--- config.mk ---
export PLATFORM = ihp-sg13g2
export DESIGN_NAME = sample_server_flat
export DESIGN_NICKNAME = d
export VERILOG_FILES = /design/src/rtl/sample_server_if.sv /design/src/rtl/sample_server.sv /design/src/flat_wrapper.sv
export SDC_FILE = /design/constraint.sdc
export NUM_CORES = 2
export LEC_CHECK = 0
export BUFFER_PORTS_ARGS = -buffer_cell sg13g2_buf_4
export CORE_UTILIZATION = 62
export CTS_CLUSTER_SIZE = 8
export DETAILED_ROUTE_END_ITERATION = 8
export GPL_TIMING_DRIVEN = 0
export PLACE_DENSITY = 0.79
export SKIP_CTS_REPAIR_TIMING = 1
export SKIP_LAST_GASP = 1
export SYNTH_ARGS = -nofsm -noshare
export SYNTH_HDL_FRONTEND = slang
export SYNTH_SLANG_ARGS = --single-unit
--- constraint.sdc ---
create_clock -name i_clk -period 2.13 [get_ports i_clk]
set_input_delay 0.3195 -clock i_clk [delete_from_list [all_inputs] [get_ports i_clk]]
set_output_delay 0.3195 -clock i_clk [all_outputs]
set_load 0.005 [all_outputs]
--- src/rtl/sample_server_if.sv ---
// Producer/consumer handshake bundle for sample_server.
interface sample_server_if #(
    parameter int DATA_BW = 8
);
    logic               i_wr;
    logic [DATA_BW-1:0] i_wdata;
    logic               o_wr_rdy;
    logic               o_start_p;
    logic               i_rd;
    logic               o_rdy;
    logic [DATA_BW-1:0] o_rdata;
    logic               o_done_p;
    logic               i_abort;
    logic               o_wr_drop;
    logic               i_clr;

    modport slave (
        input  i_wr, i_wdata, i_rd, i_abort, i_clr,
        output o_wr_rdy, o_start_p, o_rdy, o_rdata, o_done_p, o_wr_drop
    );

    modport master (
        output i_wr, i_wdata, i_rd, i_abort, i_clr,
        input  o_wr_rdy, o_start_p, o_rdy, o_rdata, o_done_p, o_wr_drop
    );
endinterface

--- src/rtl/sample_server.sv ---
// Block sample buffer: accepts DEPTH samples, then serves them in address
// order through an RD_LAT-deep read pipeline; abort returns to filling.
module sample_server #(
    parameter int DATA_BW = 8,
    parameter int DEPTH   = 256,
    parameter int RD_LAT  = 1
) (
    input  logic           i_clk,
    input  logic           reset_n,
    sample_server_if.slave bus
);
    localparam int AW = (DEPTH > 1) ? $clog2(DEPTH) : 1;
    localparam int CW = AW + 1;
    localparam logic [CW-1:0] CNT_FULL = CW'(DEPTH);
    localparam logic [CW-1:0] CNT_LAST = CW'(DEPTH - 1);

    typedef enum logic [1:0] {FILL, START, SERVE, DRAIN} state_t;

    state_t state, state_nxt;

    logic [DATA_BW-1:0] mem [DEPTH];
    logic [AW-1:0]      wr_ptr, rd_ptr;
    logic [CW-1:0]      wr_cnt, rd_cnt, ret_cnt;
    logic               wr_drop;

    logic               rd_vld_p  [RD_LAT];
    logic [DATA_BW-1:0] rd_data_p [RD_LAT];

    logic wr_acc, wr_bad, rd_issue, out_rdy, last_ret;

    always_comb begin
        wr_acc   = bus.i_wr && (state == FILL);
        wr_bad   = bus.i_wr && (state != FILL);
        rd_issue = bus.i_rd && (state == SERVE) && !bus.i_abort;
        // An abort hides a sample already at the output as well as those behind it
        out_rdy  = rd_vld_p[RD_LAT-1] && !bus.i_abort;
        last_ret = out_rdy && (state == DRAIN) && (ret_cnt == CNT_LAST);
    end

    always_comb begin
        state_nxt     = state;
        bus.o_wr_rdy  = 1'b0;
        bus.o_start_p = 1'b0;
        bus.o_done_p  = 1'b0;
        case (state)
            FILL: begin
                bus.o_wr_rdy = 1'b1;
                if (wr_acc && (wr_cnt == CNT_LAST)) state_nxt = START;
            end
            START: begin
                bus.o_start_p = !bus.i_abort;
                state_nxt     = SERVE;
            end
            SERVE: begin
                if (rd_issue && (rd_cnt == CNT_LAST)) state_nxt = DRAIN;
            end
            DRAIN: begin
                if (last_ret) begin
                    bus.o_done_p = 1'b1;
                    state_nxt    = FILL;
                end
            end
            default: state_nxt = FILL;
        endcase
        if (bus.i_abort) state_nxt = FILL;
    end

    always_ff @(posedge i_clk or negedge reset_n) begin
        if (!reset_n) state <= FILL;
        else          state <= state_nxt;
    end

    always_ff @(posedge i_clk or negedge reset_n) begin
        if (!reset_n) begin
            wr_ptr  <= '0;
            wr_cnt  <= '0;
            rd_ptr  <= '0;
            rd_cnt  <= '0;
            ret_cnt <= '0;
        end else if (bus.i_abort || last_ret) begin
            wr_ptr  <= '0;
            wr_cnt  <= '0;
            rd_ptr  <= '0;
            rd_cnt  <= '0;
            ret_cnt <= '0;
        end else begin
            if (wr_acc && (wr_cnt != CNT_FULL)) begin
                wr_ptr <= wr_ptr + 1'b1;
                wr_cnt <= wr_cnt + 1'b1;
            end
            if (state == START) begin
                rd_ptr  <= '0;
                rd_cnt  <= '0;
                ret_cnt <= '0;
            end else begin
                if (rd_issue && (rd_cnt != CNT_FULL)) begin
                    rd_ptr <= rd_ptr + 1'b1;
                    rd_cnt <= rd_cnt + 1'b1;
                end
                if (out_rdy && (ret_cnt != CNT_FULL)) ret_cnt <= ret_cnt + 1'b1;
            end
        end
    end

    // A new drop in the same cycle as a clear keeps the flag set
    always_ff @(posedge i_clk or negedge reset_n) begin
        if (!reset_n)       wr_drop <= 1'b0;
        else if (wr_bad)    wr_drop <= 1'b1;
        else if (bus.i_clr) wr_drop <= 1'b0;
    end

    always_ff @(posedge i_clk) begin
        if (wr_acc) mem[wr_ptr] <= bus.i_wdata;
    end

    // Read pipeline: stage p0 captures the issued address, last stage drives o_rdy
    always_ff @(posedge i_clk or negedge reset_n) begin
        if (!reset_n) begin
            for (int i = 0; i < RD_LAT; i++) begin
                rd_vld_p[i]  <= 1'b0;
                rd_data_p[i] <= '0;
            end
        end else begin
            rd_vld_p[0]  <= rd_issue;
            rd_data_p[0] <= mem[rd_ptr];
            for (int i = 1; i < RD_LAT; i++) begin
                rd_vld_p[i]  <= rd_vld_p[i-1] && !bus.i_abort;
                rd_data_p[i] <= rd_data_p[i-1];
            end
        end
    end

    assign bus.o_rdy     = out_rdy;
    assign bus.o_rdata   = rd_data_p[RD_LAT-1];
    assign bus.o_wr_drop = wr_drop;
endmodule

--- src/flat_wrapper.sv ---
// flat-port wrapper written by rule: the top's interface ports become plain ports
module sample_server_flat 
#(
    parameter int DATA_BW = 8,
    parameter int DEPTH   = 256,
    parameter int RD_LAT  = 1
)
  (i_clk, reset_n, bus_i_wr, bus_i_wdata, bus_i_rd, bus_i_abort, bus_i_clr, bus_o_wr_rdy, bus_o_start_p, bus_o_rdy, bus_o_rdata, bus_o_done_p, bus_o_wr_drop);
  sample_server_if #(.DATA_BW(DATA_BW)) bus_i ();
  input  logic i_clk;
  input  logic reset_n;
  input wire logic [$bits(bus_i.i_wr)-1:0] bus_i_wr;
  input wire logic [$bits(bus_i.i_wdata)-1:0] bus_i_wdata;
  input wire logic [$bits(bus_i.i_rd)-1:0] bus_i_rd;
  input wire logic [$bits(bus_i.i_abort)-1:0] bus_i_abort;
  input wire logic [$bits(bus_i.i_clr)-1:0] bus_i_clr;
  output wire logic [$bits(bus_i.o_wr_rdy)-1:0] bus_o_wr_rdy;
  output wire logic [$bits(bus_i.o_start_p)-1:0] bus_o_start_p;
  output wire logic [$bits(bus_i.o_rdy)-1:0] bus_o_rdy;
  output wire logic [$bits(bus_i.o_rdata)-1:0] bus_o_rdata;
  output wire logic [$bits(bus_i.o_done_p)-1:0] bus_o_done_p;
  output wire logic [$bits(bus_i.o_wr_drop)-1:0] bus_o_wr_drop;
  assign bus_i.i_wr = bus_i_wr;
  assign bus_i.i_wdata = bus_i_wdata;
  assign bus_i.i_rd = bus_i_rd;
  assign bus_i.i_abort = bus_i_abort;
  assign bus_i.i_clr = bus_i_clr;
  assign bus_o_wr_rdy = bus_i.o_wr_rdy;
  assign bus_o_start_p = bus_i.o_start_p;
  assign bus_o_rdy = bus_i.o_rdy;
  assign bus_o_rdata = bus_i.o_rdata;
  assign bus_o_done_p = bus_i.o_done_p;
  assign bus_o_wr_drop = bus_i.o_wr_drop;
  sample_server #(.DATA_BW(DATA_BW), .DEPTH(DEPTH), .RD_LAT(RD_LAT)) u_core (.i_clk(i_clk), .reset_n(reset_n), .bus(bus_i));
endmodule
==> results.txt <==
Status - finished with violations
Violations in the final reports - fanout limit, setup timing
H-tree levels - 6
Post-synth cell types - 41
Seq pwr share - 0.578
RSZ-0062 raised after global routing - yes
Placed cell area - 198,000 µm²
Drt pass-1 iters - 6
Measured slew at the worst slew-check pin - 0.986 ns
TritonCTS clock tree - built
Kind of cell adding the most delay to the critical path - buffers and inverters
Crit start category - flip-flop
Critical path arrival - 2.88 ns
Post-route clock period utilization - 1.21
Setup ws final - -0.454 ns
Max Root-Sink Buffers - 4
XOR/XNOR Fraction of Synth Area - 0.00331
Largest family of logic cells by synthesized area - multiplexers
Initial core utilization - 0.623
Core area - 289,000 µm²
Sw Pwr - 14,300 µW
Crit end category - flip-flop
Commonest non-fill, non-tap cell in the layout - mux2_1
Final setup skew - 0.0176 ns
Worst skew pair latency - 0.46 ns
Final slew viol count - 0
Final WL - 549,000 µm
Comb pwr share - 0.021
Final Wtd Congestion - 0.585
Post-route total power - 93,700 µW
Post-layout min period - 2.58 ns
Initial antenna violation count - 11
Total CTS buffers - 344
Via count - 68,362
Max Freq - 0.387 GHz
Hold Vio Cnt, Final - 0
Critical path buffers and inverters - 8
Die width - 574 µm
Internal power - 79,400 µW
Share of cells above drive strength 1 - 0.125
Final setup viols - 105
Max-fanout violation count - 1
Crit-path max cell delay - 0.32 ns
Vias/cell - 7.19
Vias in the first global route - 65,004
Largest net degree at the start of global routing - 17
Synth Register Bits - 2,103
Clock sinks - 2,103
First-pass GRT wire length - 708,000 µm
Tapcell Cnt - 0
Pwr/cell area - 422 nW/µm²
Mux share of post-synthesis cell area - 0.332
Hold depth - 4
Max-Cap Viols - 0
Kind of critical path - flip-flop to flip-flop
Mapped Avg Cell Area - 27.6 µm²
Fin cells - 9,507
DIE AREA - 329,000 µm²
Dpl ws - -3.62 ns
CP Cell Sequence - buf_8 > buf_16 > buf_8 > buf_8 > buf_4 > buf_8 > buf_4 > buf_8 > mux4_1 > a21o_1 > a221oi_1 > o21ai_1 > nand3_1 > a221oi_1
Sw frac - 0.152
Worst Path Required - 2.42 ns
Clock power share - 0.401
DRC - 0
Post-synthesis sequential area ratio - 0.573
CP max stage cell - nand3_1
Util after Layout - 0.769
P_leak - 6.11 µW
DR iter-0 viols - 7,603
Dpl cells - 9,013
Final #Nets - 9,498
Most frequent cells in the layout - 2,103 x mux2_1, 2,100 x dfrbpq_1, 2,048 x tiehi
Chip height - 574 µm
Final ANT Viol Nets - 0
Post-synthesis simple-gate area fraction - 0.0305
Routed WL per cell - 57.7 µm
Cell count after synthesis - 6,515
GRT overflow - 0
Max-slew headroom - 0.607
Reg clk slew, reported paths - 0.03 ns
Crit Path Max Fanout - 8
R2R cell count - 14
Mapped Area - 180,000 µm²
Dpl hpwl - 412,000 µm
All-Layer GR Usage - 0.207
CP Depth - 14
Yosys warns - 1
Post-synthesis compound-gate area fraction - 0.0123
Peak supply drop - 32,500 µV
PortBufs - 16
Worst Hold Class - primary input to flip-flop
Prevailing post-synth register cell - dfrbpq_1
Top Ports - 27
Post-route design area - 222,000 µm²
P&R area growth vs syn - 23.5%
Rows - 142
Clock root buffer - buf_16
Cell mode on critical path - buf_8
[power by group through the flow]
stage / logic, µW / registers [µW] / clock network [µW]
floorplan: 1090 / 54400 / 0
global placement: 1620 / 54500 / 0
detailed placement: 1770 / 54500 / 0
CTS: 1780 / 54100 / 37100
global route: 2090 / 54100 / 38600
finish: 1980 / 54100 / 37600
[state kept, by name, summed over array words and instances (netlist names)]
name / flops
u_core.rd_ptr: 8
u_core.state: 2
u_core.bus.o_rdata: 8
u_core.rd_vld_p: 1
u_core.wr_ptr: 8
u_core.mem: 2048
u_core.ret_cnt: 9
u_core.wr_cnt: 9
u_core.rd_cnt: 9
u_core.bus.o_wr_drop: 1
[stage by stage]
step,TNS (ns),hold WS [ns]
floorplan,0,0.277
global placement,-5.95,0.294
detailed placement,-175.65,0.309
CTS,-138.36,-0.0819
global route,-4.45,0.0245
finish,-6.69,0.144
[synthesized netlist by cell type (2+ instances only)]
library cell	n	area, µm²
nand3b_1	4	50.8
a21o_1	8	102
a21oi_1	38	345
xnor2_1	25	363
buf_4	222	3220
or2_1	5	45.4
and2_1	24	218
and3_1	6	76.2
mux2_1	2108	38200
buf_2	236	2140
or3_1	3	38.1
o21ai_1	77	699
a221oi_1	32	464
nand2_1	109	791
nor2b_1	24	218
xor2_1	16	232
dfrbpq_1	2103	103000
nor3_2	2	32.7
buf_16	3	136
nor4_1	9	98.0
nor2_1	264	1920
inv_1	18	98.0
nor3_1	18	163
buf_8	44	1040
nor2_2	22	240
nand3_1	50	454
nand2b_1	89	807
nand4_1	21	229
mux4_1	563	21500
a22oi_1	56	608
buf_1	306	2220
[worst min-delay path, delay by kind of cell]
kind | cells | cell delay, ns
buffers and inverters | 3 | 0.19
and+or+nand+nor | 1 | 0.04
[cell type report]
cell class	count	area, µm²
antenna	3	16.3
buffer	807	10900
clock buffer	365	16600
clock inverter	1	5.44
fill	9885	66700
inverter	19	114
multi-input combinational	3581	68200
sequential	2103	103000
tie	2048	14900
timing repair buffer	580	8460
[per-layer routing]
| metal | routed length, µm | up-vias | part of all wire | track usage |
|---|---|---|---|---|
| Metal1 | - | 29956 | - | - |
| Metal2 | 234000 | 33442 | 0.43 | 0.448 |
| Metal3 | 231000 | 4411 | 0.42 | 0.322 |
| Metal4 | 71200 | 553 | 0.13 | 0.0582 |
| Metal5 | 12000 | - | 0.022 | 0.0126 |
[path summary, 6_finish.rpt]
check	from	endpoint	slack [ns]
min in group asynchronous	reset_n	u_core.rd_cnt[6]	0.26
min	bus_i_rd	u_core.rd_vld_p	0.14
min reg2reg	u_core.mem[205][5]	u_core.mem[205][5]	0.31
max in group asynchronous	reset_n	u_core.bus.o_rdata[5]	0.91
max	u_core.rd_ptr[1]	u_core.bus.o_rdata[6]	-0.45
max reg2reg	u_core.rd_ptr[1]	u_core.bus.o_rdata[6]	-0.45
[cell families (layout without fill, tap and decap cells)]
family	after synthesis	after routing
compound gates	211	211
other cells	1	2051
flops	2103	2103
xor+xnor	41	41
mux	2671	2671
simple gates	658	658
buf+inv	830	1772
Note: power is estimated with default switching activity, not from simulation.
